File: src/rtl/pipe_adder_pkg.sv
// rtl/pipe_adder_pkg.sv - shared types and helpers for pipe_adder
//
// Purpose: operation-mode encoding and chunk-width derivation used by
//          pipe_adder and pipe_adder_stage.
// Ports:   none (package).

package pipe_adder_pkg;

   typedef enum logic {
      OP_ADD = 1'b0,
      OP_SUB = 1'b1
   } op_mode_e;

   // Bits of the carry chain resolved by each pipeline stage.
   function automatic int chunk_width(input int width, input int stages);
      return width / stages;
   endfunction

   function automatic bit params_ok(input int width, input int stages);
      return (stages >= 1) && (stages <= width) && ((width % stages) == 0);
   endfunction

endpackage

File: src/rtl/pipe_adder_stage.sv
// rtl/pipe_adder_stage.sv - one carry-chunk stage of the pipelined adder
//
// Purpose: resolves chunk IDX of the sum, registers the chunk carry and
//          forwards the operands and partial result one stage downstream.
// Ports:
//   clk, reset          clock, asynchronous active-high reset
//   in_valid            upstream beat valid
//   out_ready           downstream stage (or consumer) can take a beat
//   in_a / in_b         A word (partial result + unconsumed A chunks), B word
//   in_carry            carry into chunk IDX
//   out_valid           this stage holds a beat
//   out_a / out_b       registered A word (chunk IDX now holds the sum), B word
//   out_carry           registered carry out of chunk IDX

module pipe_adder_stage
   import pipe_adder_pkg::*;
#(
   parameter int WIDTH = 32,
   parameter int CW    = 8,
   parameter int IDX   = 0
) (
   input  logic             clk,
   input  logic             reset,
   input  logic             in_valid,
   input  logic             out_ready,
   input  logic [WIDTH-1:0] in_a,
   input  logic [WIDTH-1:0] in_b,
   input  logic             in_carry,
   output logic             out_valid,
   output logic [WIDTH-1:0] out_a,
   output logic [WIDTH-1:0] out_b,
   output logic             out_carry
);

   logic             valid_q, valid_d;
   logic [WIDTH-1:0] a_q, a_d;
   logic [WIDTH-1:0] b_q, b_d;
   logic             carry_q, carry_d;
   logic             load;
   logic [CW:0]      chunk_sum;

   // The partial result shares the A word: chunks below IDX already hold
   // sum bits, chunks above IDX still hold unconsumed A operand bits.
   always_comb begin
      load      = in_valid && (!valid_q || out_ready);
      chunk_sum = {1'b0, in_a[IDX*CW +: CW]} + {1'b0, in_b[IDX*CW +: CW]}
                + {{CW{1'b0}}, in_carry};
      valid_d   = valid_q;
      a_d       = a_q;
      b_d       = b_q;
      carry_d   = carry_q;
      if (load) begin
         valid_d                = 1'b1;
         a_d                    = in_a;
         a_d[IDX*CW +: CW]      = chunk_sum[CW-1:0];
         b_d                    = in_b;
         carry_d                = chunk_sum[CW];
      end else if (out_ready) begin
         valid_d = 1'b0;
      end
   end

   always_ff @(posedge clk or posedge reset) begin
      if (reset) begin
         valid_q <= 1'b0;
         a_q     <= '0;
         b_q     <= '0;
         carry_q <= 1'b0;
      end else begin
         valid_q <= valid_d;
         a_q     <= a_d;
         b_q     <= b_d;
         carry_q <= carry_d;
      end
   end

   assign out_valid = valid_q;
   assign out_a     = a_q;
   assign out_b     = b_q;
   assign out_carry = carry_q;

endmodule

File: src/rtl/pipe_adder.sv
// rtl/pipe_adder.sv - pipelined WIDTH-bit add/subtract with valid/ready
//
// Purpose: WIDTH-bit adder/subtractor whose carry chain is split into STAGES
//          chunks, one chunk resolved per pipeline stage.
// Ports:
//   clk, reset                   clock, asynchronous active-high reset
//   io_in_valid / io_in_ready    operand handshake
//   io_lhs, io_rhs               operands
//   io_cin                       carry-in (add) / borrow-in (sub)
//   io_sub                       0 = add, 1 = subtract
//   io_out_valid / io_out_ready  result handshake
//   io_out, io_cout              result and carry-out (sub: 1 = no borrow)

module pipe_adder
   import pipe_adder_pkg::*;
#(
   parameter int WIDTH  = 32,
   parameter int STAGES = 4
) (
   input  logic             clk,
   input  logic             reset,
   input  logic             io_in_valid,
   output logic             io_in_ready,
   input  logic [WIDTH-1:0] io_lhs,
   input  logic [WIDTH-1:0] io_rhs,
   input  logic             io_cin,
   input  logic             io_sub,
   output logic             io_out_valid,
   input  logic             io_out_ready,
   output logic [WIDTH-1:0] io_out,
   output logic             io_cout
);

   localparam int CW = chunk_width(WIDTH, STAGES);

   if (!params_ok(WIDTH, STAGES)) begin : g_bad_params
      $error("pipe_adder: WIDTH must be a multiple of STAGES and 1 <= STAGES <= WIDTH");
   end

   op_mode_e         mode;
   logic [STAGES:0]  valid_c;
   logic [STAGES:0]  ready_c;
   logic [WIDTH-1:0] a_c     [0:STAGES];
   logic [WIDTH-1:0] b_c     [0:STAGES];
   logic             carry_c [0:STAGES];

   // Subtraction is folded in once at acceptance (A + ~B + ~borrow), so
   // every stage is a plain adder.
   assign mode       = op_mode_e'(io_sub);
   assign valid_c[0] = io_in_valid;
   assign a_c[0]     = io_lhs;
   assign b_c[0]     = (mode == OP_SUB) ? ~io_rhs : io_rhs;
   assign carry_c[0] = (mode == OP_SUB) ? ~io_cin : io_cin;

   // Ready ripples back from the consumer so a full pipe can accept and
   // drain in the same cycle; it depends only on stage valids.
   always_comb begin
      ready_c         = '0;
      ready_c[STAGES] = io_out_ready;
      for (int k = STAGES - 1; k >= 0; k--) begin
         ready_c[k] = !valid_c[k+1] || ready_c[k+1];
      end
   end

   for (genvar k = 0; k < STAGES; k++) begin : g_stage
      pipe_adder_stage #(
         .WIDTH (WIDTH),
         .CW    (CW),
         .IDX   (k)
      ) u_stage (
         .clk       (clk),
         .reset     (reset),
         .in_valid  (valid_c[k]),
         .out_ready (ready_c[k+1]),
         .in_a      (a_c[k]),
         .in_b      (b_c[k]),
         .in_carry  (carry_c[k]),
         .out_valid (valid_c[k+1]),
         .out_a     (a_c[k+1]),
         .out_b     (b_c[k+1]),
         .out_carry (carry_c[k+1])
      );
   end

   assign io_in_ready  = ready_c[0];
   assign io_out_valid = valid_c[STAGES];
   assign io_out       = a_c[STAGES];
   assign io_cout      = carry_c[STAGES];

endmodule

File: config.mk
export PLATFORM = ihp-sg13g2
export DESIGN_NAME = pipe_adder
export DESIGN_NICKNAME = d
export VERILOG_FILES = /design/src/rtl/pipe_adder_pkg.sv /design/src/rtl/pipe_adder_stage.sv /design/src/rtl/pipe_adder.sv
export SDC_FILE = /design/constraint.sdc
export NUM_CORES = 1
export LEC_CHECK = 0
export ABC_AREA = 0
export BUFFER_PORTS_ARGS = -buffer_cell sg13g2_buf_2
export CORE_ASPECT_RATIO = 0.9
export CORE_MARGIN = 17
export CORE_UTILIZATION = 55
export CTS_CLUSTER_DIAMETER = 80
export DETAILED_ROUTE_END_ITERATION = 10
export PLACE_DENSITY = 0.78
export SLEW_MARGIN = 20
export SYNTH_ARGS = -nofsm -noshare
export SYNTH_HDL_FRONTEND = slang
export SYNTH_SLANG_ARGS = --single-unit
File: constraint.sdc
create_clock -name clk -period 4.3 [get_ports clk]
set_input_delay 0.43 -clock clk [delete_from_list [all_inputs] [get_ports clk]]
set_output_delay 0.43 -clock clk [all_outputs]
set_load 0.05 [all_outputs]
==> results of run 1 <==
==> stage by stage <==
step	area [um2]	hold slack, ps
CTS	18400	205
global route	18400	206
global placement	16800	270
floorplan	16100	260
detailed placement	16800	275
finish	18400	224
==> cells by family (layout without fill, tap and decap cells) <==
kind of cell	after synthesis	in the layout
xor gates and xnor gates	90	90
buffers and inverters	92	247
and+or+nand+nor	197	197
DFF	184	184
AOI/OAI and AO/OA	124	124
muxes	116	116
==> synthesized netlist by cell type (2+ instances only) <==
cell type,count,area [um2]
dfrbpq_1,184,9010
mux2_1,116,2100
nand2_1,90,653
o21ai_1,75,680
xnor2_1,70,1020
buf_1,45,327
nor2_1,33,240
a21oi_1,20,181
xor2_1,20,290
buf_2,17,154
inv_1,15,81.6
nand3_1,15,136
or2_1,12,109
a221oi_1,11,160
a22oi_1,8,86.8
and2_1,8,72.6
buf_4,8,116
nor2b_1,8,72.6
nor3_1,8,72.6
a21o_1,7,88.9
nand2b_1,7,63.5
buf_8,6,142
nand4_1,6,65.3
nand3b_1,3,38.1
a21oi_2,2,29.0
or3_1,2,25.4
==> layer usage <==
metal	GRT usage (%)	share of wire (%)
Metal5	0	0
Metal4	0	1.4
Metal3	12.7	44
Metal2	18.4	55
==> tightest hold or removal path, stage by stage <==
cell and delay (ps):
buf_2 60, nand2_1 30, o21ai_1 40
==> power groups by stage <==
stage | sequential [mW] | combinational (mW) | clock [mW]
finish | 3.32 | 1.28 | 1.62
detailed placement | 3.35 | 1.29 | 0
global placement | 3.34 | 1.26 | 0
CTS | 3.34 | 1.29 | 1.64
floorplan | 3.29 | 1.09 | 0
global route | 3.38 | 1.39 | 1.71
==> layout make-up <==
class | count | area (um2) | share of cell area (%)
timing repair buffer | 174 | 1450 | 7.90
clock inverter | 8 | 43.5 | 0.237
inverter | 16 | 92.5 | 0.503
multi-input combinational | 527 | 6280 | 34.1
sequential | 184 | 9010 | 49.0
clock buffer | 49 | 1500 | 8.18
==> flip-flops by register name, indices dropped and copies added (netlist names) <==
| signal | cells |
|---|---|
| g_stage.u_stage.out_a | 128 |
| g_stage.u_stage.out_carry | 4 |
| g_stage.u_stage.out_valid | 4 |
| g_stage.u_stage.out_b | 48 |
==> cells in the final DEF, fill, tap and decap left out, types with 11 or more instances in the layout <==
cell type  Yosys  routed
nand2_1       90      90
xnor2_1       70      70
dfrbpq_1     184     184
buf_2         17     104
a221oi_1      11      11
buf_1         45      70
buf_8          6      33
inv_1         15      23
nor2_1        33      33
nand3_1       15      15
mux2_1       116     116
or2_1         12      12
o21ai_1       75      75
xor2_1        20      20
buf_16         0      16
a21oi_1       20      20
==> how the worst max path moves through the flow <==
stage	startpoint	end	depth (start not counted)
final	g_stage[3].u_stage.out_valid	g_stage[0].u_stage.out_b[31]	11
after global routing	g_stage[3].u_stage.out_valid	g_stage[0].u_stage.out_b[31]	11
after CTS	g_stage[3].u_stage.out_valid	g_stage[0].u_stage.out_b[31]	11
after detailed placement	io_out_ready	g_stage[0].u_stage.out_b[31]	12
after global placement	io_out_ready	g_stage[0].u_stage.out_b[31]	12
after floorplan	reset	g_stage[0].u_stage.out_a[0]	1
==> summary.md, run 1 <==
| Metric | Value |
|---|---|
| Outcome | finished, violations left |
| Violated checks | max-fanout violations |
| GR Overflow Total | 0 |
| CTS tree | built |
| Skew final | 5.52 ps |
| Crit-path max FO | 8 |
| Width of the die | 214 um |
| Psw | 1.45 mW |
| Mux share of post-synthesis cell area | 13.1% |
| Post-Layout Cell Count | 958 |
| RSZ-0062 raised after global routing | no |
| Period utilization | 43.7% |
| Resized cells post-CTS | 0 |
| Sequential share of the synthesized area | 55.9% |
| 1st-iter DRT viols | 206 |
| Setup ws final | 2420 ps |
| Longest Clk Path Bufs | 3 |
| Setup slack, reg-to-reg | 2420 ps |
| Largest net degree at the start of global routing | 17 |
| # port buffers | 104 |
| Critical path required time | 4540 ps |
| FF-to-FF End | g_stage[0].u_stage.out_b[31] |
| Post-Syn Instances | 803 |
| Syn Nets | 873 |
| Die span in y | 196 um |
| Drt via density | 5.92 |
| Max_cap viols | 0 |
| ANT cells | 0 |
| Cell Chain, Critical Path | nand3b_1 -> nor2_1 -> nand2_2 -> nand2_1 -> buf_1 -> buf_1 -> buf_1 -> buf_1 -> buf_1 -> nand2_1 -> o21ai_1 |
| Metal4 WL | 329 um |
| #FFs+latches synth | 184 |
| Pwr Total | 6.23 mW |
| Std cell rows | 42 |
| F_max | 532 MHz |
| Peak supply drop | 5090 uV |
| CTS Root Cell | buf_8 |
| Worst setup EP type | flip-flop |
| Metal3 wire len | 10500 um |
| Tapcells | 0 |
| XOR/XNOR Fraction of Synth Area | 8.10% |
| Fraction of layout cells with a size suffix above 1 | 16.7% |
| CP top delay family | buffers and inverters |
| Post-cts hold buffer count | 0 |
| Via count | 5668 |
| CP Class | reg2reg |
| Prevailing post-synth register cell | dfrbpq_1 |
| Synthesis-to-layout area growth | 14.0% |
| Antenna Violating Nets Remaining | 0 |
| Crit path DAT | 2120 ps |
| CP Launch Type | flip-flop |
| Slew headroom | 84.4% |
| Hold path endpoint | g_stage[0].u_stage.out_a[11] |
| Post-CTS setup buffer count | 0 |
| Final HPWL DP | 18800 um |
| Final WL | 24000 um |
| Largest family of logic cells by synthesized area | multiplexers |
| Metal2 WL | 13100 um |
| Switching part of the total power | 23.3% |
| Inserted Clock Buffers | 49 |
| Syn. warnings | 1 |
| Clock-pin slew on the worst setup and hold paths | 30 ps |
| Clock power share | 26.1% |
| Setup-failing EPs final | 0 |
| Tmin final | 1880 ps |
| Die ar. | 42100 um2 |
| Remaining DRCs | 0 |
| PD cells | 339 nW/um2 |
| H-tree Lvls | 5 |
| Worst-margin pin slew | 392 ps |
| # fillers | 1361 |
| Simple-gate share of the synthesized area | 10.1% |
| Fin util | 64.3% |
| Comb power frac | 20.6% |
| Static leakage | 770 nW |
| Initial Utilization | 56.4% |
| Routability Congestion | 0.523 |
| Worst Reg-to-Reg Cells | 11 |
| Initial antenna violation count | 0 |
| Worst stage delay on the critical path | 190 ps |
| DR pass1 iterations | 4 |
| Fin. max-slew vios | 0 |
| Nets | 1022 |
| I/O pin count | 105 |
| Internal | 4.77 mW |
| Crit-path most repeated cell | buf_1 |
| Netlist cell types | 33 |
| Min-delay worst type | in2reg |
| Vias in the first global route | 5888 |
| Compound-Gate Fraction of Synth Area | 7.70% |
| Total track usage | 7.64% |
| Clock latency on the worst-skew pair | 370 ps |
| CTS sink cnt | 184 |
| Max stage delay cell, worst path | dfrbpq_1 |
| Placed Cells | 901 |
| Buf+Inv Stages, Crit Path | 5 |
| Place WS | 2120 ps |
| DR WL/cell | 25.0 um |
| Max-fanout violation count | 1 |
| Crit Reg-Reg Startpoint | g_stage[3].u_stage.out_valid |
| Cell count of the worst hold path | 3 |
| CORE AREA | 28600 um2 |
| Worst Hold Launch | io_lhs[11] |
| Avg Inst Size Synth | 20.1 um2 |
| Setup TNS | 0 ps |
| First-pass GRT wire length | 37700 um |
| Post-synthesis cell area | 16100 um2 |
| Hold Vio Cnt, Final | 0 |
| Flop pwr share | 53.4% |
Note: power is estimated with default switching activity, not from simulation.
==> run 2: changes to the inputs <==
CORE_UTILIZATION = 53   (was 55)
PLACE_DENSITY = 0.79   (was 0.78)
clock period = 1.6 ns   (was 4.3 ns; I/O delays follow)
==> run 2 against run 1 <==
  * The run still ends with max-fanout violations unresolved
  * Worst setup slack got worse by 2200 ps
  * Worst hold slack got worse by 200 ps
  * Die area rose by 3.1%
  * Global-route usage rose by 0.39 points
  * Non-clock buffer count rose by 54
  * Highest routed layer unchanged
  * Largest power group unchanged
  * Register-to-register slack got worse by 2200 ps
  * Sequential share of layout area fell by 2.1 points
  * Critical endpoint is now g_stage[0].u_stage.out_b[19]
  * Final area rose by 4.5%
  * Routed wire length rose by 6.8%
  * Sequential power rose to 2.7 times the previous value
==> summary.md, run 2 (synthesis results as in run 1) <==
| Metric | Value |
|---|---|
| Width of the die | 218 um |
| Tmin final | 1340 ps |
| Most common cell after layout, fill and taps aside | dfrbpq_1 |
| CP top delay family | simple AND/OR/NAND/NOR gates |
| Internal | 12.9 mW |
| Metal4 WL | 411 um |
| Drt via density | 5.87 |
| Period utilization | 84.0% |
| Switching part of the total power | 23.4% |
| Peak supply drop | 8740 uV |
| Critical path required time | 1840 ps |
| Crit-path most repeated cell | nand2_1 |
| Vias in the first global route | 6296 |
| GRT Metal2 Usage | 20.6% |
| Post-route cell area | 19200 um2 |
| PD cells | 878 nW/um2 |
| Cell Chain, Critical Path | nand3b_1 -> nor2_1 -> nand2_2 -> nand2_1 -> buf_2 -> buf_1 -> nand2_1 -> o21ai_1 |
| Placed Cells | 917 |
| I/O pin count | 105 |
| Largest net degree at the start of global routing | 17 |
| Buf+Inv Stages, Crit Path | 2 |
| CP Class | reg2reg |
| GRT Metal3 Usage | 12.5% |
| Worst-margin pin slew | 301 ps |
| Nets | 1076 |
| Metal2 WL | 14200 um |
| Gr busiest metal | Metal2 |
| Flop pwr share | 53.1% |
| Antenna Violating Nets Remaining | 0 |
| ANT cells | 0 |
| First-pass GRT wire length | 40800 um |
| Clock power share | 26.0% |
| Psw | 3.95 mW |
| Slew headroom | 88.0% |
| Skew final | 6.97 ps |
| Metal4 usage | 0.0310% |
| Total track usage | 8.03% |
| Post-Layout Cell Count | 1012 |
| Via count | 5943 |
| Setup TNS | 0 ps |
| Largest register FFs | 128 |
| H-tree Lvls | 5 |
| # fillers | 1331 |
| Crit path DAT | 1590 ps |
| Place WS | 219 ps |
| Remaining DRCs | 0 |
| Resized cells post-CTS | 0 |
| CORE AREA | 29800 um2 |
| F_max | 744 MHz |
| Most frequent cells in the layout | dfrbpq_1 (184), mux2_1 (116), buf_2 (114) |
| Std cell rows | 43 |
| Routability Congestion | 0.516 |
| DR WL/cell | 25.3 um |
| Static leakage | 830 nW |
| Hold Vio Cnt, Final | 0 |
| Fin. max-slew vios | 0 |
| Worst setup EP type | flip-flop |
| 1st-iter DRT viols | 249 |
| Inserted Clock Buffers | 49 |
| Metal3 wire len | 11000 um |
| Initial antenna violation count | 0 |
| CTS sink cnt | 184 |
| CTS Root Cell | buf_8 |
| Fraction of layout cells with a size suffix above 1 | 17.4% |
| CTS tree | built |
| DR pass1 iterations | 5 |
| Synthesis-to-layout area growth | 19.1% |
| Longest Clk Path Bufs | 3 |
| CP Launch Type | flip-flop |
| Crit-path max FO | 8 |
| GR Overflow Total | 0 |
| Tapcells | 0 |
| Die span in y | 199 um |
| Max-fanout violation count | 1 |
| Post-CTS setup buffer count | 0 |
| Comb power frac | 20.9% |
| Clock-pin slew on the worst setup and hold paths | 30 ps |
| # port buffers | 104 |
| RSZ-0062 raised after global routing | no |
| Placed Area | 17000 um2 |
| Final WL | 25600 um |
| Min-delay worst type | in2reg |
| Final HPWL DP | 19500 um |
| Setup-failing EPs final | 0 |
| Post-cts hold buffer count | 37 |
| Clock latency on the worst-skew pair | 370 ps |
| Max_cap viols | 0 |
| Initial Utilization | 54.1% |
| Setup slack, reg-to-reg | 260 ps |
| Max stage delay cell, worst path | dfrbpq_1 |
| Setup ws final | 255 ps |
| Violated checks | max-fanout violations |
| Die ar. | 43400 um2 |
| Worst stage delay on the critical path | 200 ps |
| Outcome | finished, violations left |
## run 2: changes by cell type in the layout (fill, tap and decap cells not counted)
cell | before | now
dlygate4sd3_1 | 0 | 38
buf_1 | 70 | 71
buf_8 | 33 | 36
buf_2 | 104 | 114
inv_1 | 23 | 22
buf_4 | 0 | 2
inv_4 | 1 | 2
## run 2: worst paths after layout
check                           cells after the start                           end                          from
worst min register to register                      2  g_stage[3].u_stage.out_a[28]  g_stage[3].u_stage.out_a[28]
min in group asynchronous                           3  g_stage[0].u_stage.out_a[19]                         reset
max in group asynchronous                           4  g_stage[3].u_stage.out_a[30]                         reset
worst min-delay path                                3  g_stage[0].u_stage.out_b[30]                    io_rhs[30]
worst max register to register                      8  g_stage[0].u_stage.out_b[19]  g_stage[2].u_stage.out_valid
worst max-delay path                                8  g_stage[0].u_stage.out_b[19]  g_stage[2].u_stage.out_valid
## run 2: power groups by stage
| stage | Sequential (mW) | Clock [mW] | Combinational [mW] |
|---|---|---|---|
| floorplan | 8.76 | 0 | 2.92 |
| global placement | 8.98 | 0 | 3.40 |
| CTS | 8.98 | 4.42 | 3.56 |
| finish | 8.95 | 4.38 | 3.53 |
| detailed placement | 9.02 | 0 | 3.48 |
| global route | 9.11 | 4.62 | 3.86 |
## run 2: final cells by class
cell class | instances | area (um2) | area share, %
clock buffers | 49 | 1500 | 7.83
clock inverters | 8 | 43.5 | 0.227
repair buffers | 228 | 2270 | 11.8
multi-input cells | 527 | 6280 | 32.7
flip-flops and latches | 184 | 9010 | 46.9
inverters | 16 | 98.0 | 0.510
## run 2: worst register-to-register path, delay by kind of cell, from the launching register on
family,cells,stage delay (ps)
flip-flops,1,200
AO/OA/AOI/OAI,1,40
AND/OR/NAND/NOR,5,660
buffers and inverters,2,320
## run 2: stage by stage
step	hold slack [ps]	power (mW)	utilization (%)
2_1_floorplan	256	11.7	-
3_3_place_gp	270	12.4	57.2
3_5_place_dp	275	12.5	57.2
4_1_cts	0.0427	17.0	64.4
5_1_grt	1.42	17.6	64.4
6_report	20.3	16.9	64.4
## run 2: per-layer routing
layer,vias to the layer above,share of wire (%)
Metal1,3263,-
Metal2,2602,55
Metal3,78,43
Metal4,0,1.6
Metal5,-,0
==> run 3: changes to the inputs <==
ABC_AREA = 1   (was 0)
CORE_UTILIZATION = 55   (was 53)
clock period = 1.3 ns   (was 1.6 ns; I/O delays follow)
==> run 3 against run 2 <==
  * The flow finishes with violations (max-fanout violations, negative setup slack)
  * Combinational power grew 63%
  * Clock power up 23%
  * First-iteration DRC count is 9.6% higher
  * Via count grew 2.5%
  * Synthesized cell count is 0.12% lower
==> summary.md, run 3 <==
| Metric | Value |
|---|---|
| Synth cell count leaders | dfrbpq_1 (184), nand2_1 (111), nor2_1 (72) |
| Hold Vio Cnt, Final | 0 |
| Static leakage | 648 nW |
| Max_cap viols | 0 |
| Setup ws final | -117 ps |
| Fin util | 72.3% |
| Inserted Clock Buffers | 49 |
| Cell Chain, Critical Path | xor2_1 -> buf_1 -> nand2_2 -> o21ai_1 -> nand2_1 -> o21ai_1 -> nand2_1 -> nand2_2 -> nand2_2 -> nand2_2 -> nand2_2 -> nand2_2 -> buf_1 -> buf_2 -> xnor2_1 -> a21oi_1 |
| First-pass GRT wire length | 41000 um |
| Largest register FFs | 128 |
| Setup-failing EPs final | 12 |
| I/O pin count | 105 |
| Clock-pin slew on the worst setup and hold paths | 30 ps |
| CTS sink cnt | 184 |
| Total track usage | 8.71% |
| Peak supply drop | 16700 uV |
| CORE AREA | 27000 um2 |
| Most common cell after layout, fill and taps aside | dfrbpq_1 |
| 1st-iter DRT viols | 273 |
| Worst stage delay on the critical path | 190 ps |
| Longest Clk Path Bufs | 3 |
| Syn. warnings | 1 |
| Antenna Violating Nets Remaining | 0 |
| RSZ-0062 raised after global routing | yes |
| Die ar. | 40000 um2 |
| Critical path required time | 1550 ps |
| GR Overflow Total | 0 |
| Initial Utilization | 56.1% |
| Syn Nets | 872 |
| Leading area contributor after synthesis | dfrbpq_1 |
| Max stage delay cell, worst path | dfrbpq_2 |
| Cell with the most instances after synthesis | dfrbpq_1 |
| Crit path DAT | 1660 ps |
| Pwr Total | 22.2 mW |
| CP top delay family | simple AND/OR/NAND/NOR gates |
| Routability Congestion | 0.506 |
| # fillers | 1086 |
| Top cell type's share of synthesized area | 59.5% |
| CTS tree | built |
| Initial antenna violation count | 0 |
| Period utilization | 109% |
| Min-delay worst type | in2reg |
| Largest net degree at the start of global routing | 17 |
| Skew final | 4.69 ps |
| Prevailing post-synth register cell | dfrbpq_1 |
| CP Class | reg2reg |
| Netlist cell types | 22 |
| #FFs+latches synth | 184 |
| ANT cells | 0 |
| Vias in the first global route | 6610 |
| Slew headroom | 90.2% |
| DR pass1 iterations | 4 |
| Tapcells | 0 |
| Crit-path most repeated cell | nand2_2 |
| Most frequent cells in the layout | dfrbpq_1 (179), buf_1 (141), buf_2 (132) |
| Fin. max-slew vios | 0 |
| # port buffers | 104 |
| Die span in y | 191 um |
| Drt via density | 5.41 |
| Outcome | finished, violations left |
| Nets | 1189 |
| DR WL/cell | 23.0 um |
| Std cell rows | 41 |
| Post-synthesis cell area | 15100 um2 |
| Width of the die | 209 um |
| CTS Root Cell | buf_8 |
| CP Launch Type | flip-flop |
| Final HPWL DP | 18100 um |
| H-tree Lvls | 5 |
| Clock latency on the worst-skew pair | 370 ps |
| Avg Inst Size Synth | 18.9 um2 |
| Tmin final | 1420 ps |
| Worst setup EP type | flip-flop |
| Via count | 6090 |
| Max-fanout violation count | 1 |
| Buf+Inv Stages, Crit Path | 3 |
| Crit-path max FO | 2 |
| Worst-margin pin slew | 246 ps |
| Post-Syn Instances | 802 |
| Sequential share of the synthesized area | 59.5% |
| Remaining DRCs | 0 |
| Fraction of layout cells with a size suffix above 1 | 22.3% |
| PD cells | 1140 nW/um2 |
| F_max | 706 MHz |
| Violated checks | max-fanout violations, negative setup slack |
| Final WL | 25800 um |
| Synthesis-to-layout area growth | 28.8% |
| Top cells by area, synth | dfrbpq_1 (60%), mux2_1 (7.7%), nand2_1 (5.3%) |
-- run 3: layout make-up --
type | count | area (um2) | area share, %
Clock inverter | 8 | 43.5 | 0.223
Multi-Input combinational cell | 500 | 5410 | 27.7
Timing Repair Buffer | 333 | 3240 | 16.6
Sequential cell | 184 | 9020 | 46.2
Clock buffer | 49 | 1500 | 7.71
Inverter | 51 | 290 | 1.49
-- run 3: what timing repair did --
item | CTS | global route
endpoints found under the hold margin | 48 | 0
setup buffers | 54 | 17
gates resized for setup | 15 | 31
hold buffers | 48 | 0
setup endpoints to repair | 9 | 106
cloned | 0 | 0
pin swaps | 6 | 17
-- run 3: worst reg2reg max path, stage delays in order, from the launching register on --
cell and delay (ps):
dfrbpq_2 190, xor2_1 120, buf_1 110, nand2_2 50, o21ai_1 60, nand2_1 70, o21ai_1 60, nand2_1 80
nand2_2 40, nand2_2 40, nand2_2 40, nand2_2 50, nand2_2 50, buf_1 70, buf_2 70, xnor2_1 110
a21oi_1 80
-- run 3: stage by stage --
stage / setup TNS [ps] / setup slack (ps) / hold slack, ps / instances / instance area (um2)
6_report: -864 / -117 / 50.4 / 1125 / 19500
5_1_grt: -2450 / -238 / 57.1 / 1125 / 19500
4_1_cts: -110 / -44.3 / 38.9 / 1123 / 19400
3_5_place_dp: -735 / -111 / 283 / 965 / 16600
3_3_place_gp: -40.5 / -26.5 / 277 / 965 / 16600
2_1_floorplan: -509 / -28.8 / 244 / 802 / 15200
-- run 3: cell families (layout without fill, tap and decap cells) --
family	count (synthesis)	after routing	share of synthesized area, %
AO/OA/AOI/OAI	126	126	7.67
XOR/XNOR	86	86	8.24
buffers and inverters	118	441	5.39
flip-flops	184	184	59.5
multiplexers	64	64	7.67
AND/OR/NAND/NOR	224	224	11.5
-- run 3: worst paths after layout --
| path | endpoint | from | slack [ps] | depth (start not counted) |
|---|---|---|---|---|
| min in group asynchronous | g_stage[1].u_stage.out_b[17] | reset | 90 | 3 |
| max | g_stage[3].u_stage.out_a[29] | g_stage[2].u_stage.out_a[24] | -120 | 16 |
| min reg2reg | g_stage[0].u_stage.out_b[22] | g_stage[0].u_stage.out_b[22] | 290 | 2 |
| max in group asynchronous | g_stage[0].u_stage.out_a[2] | reset | 810 | 5 |
| max reg2reg | g_stage[3].u_stage.out_a[29] | g_stage[2].u_stage.out_a[24] | -120 | 16 |
| min | g_stage[0].u_stage.out_carry | io_lhs[7] | 50 | 4 |
-- run 3: power breakdown --
part | switching, mW | total [mW] | internal, mW
sequential | 0.740 | 11.1 | 10.3
clock | 1.71 | 5.38 | 3.67
combinational | 3.15 | 5.76 | 2.60
-- run 3: per-layer routing --
metal   vias to the layer above  track usage (%)  wire [um]
Metal5                        -                0          0
Metal4                        0                0        244
Metal3                       44             14.7      12000
Metal2                     2695             20.8      13600
Metal1                     3351                -          -
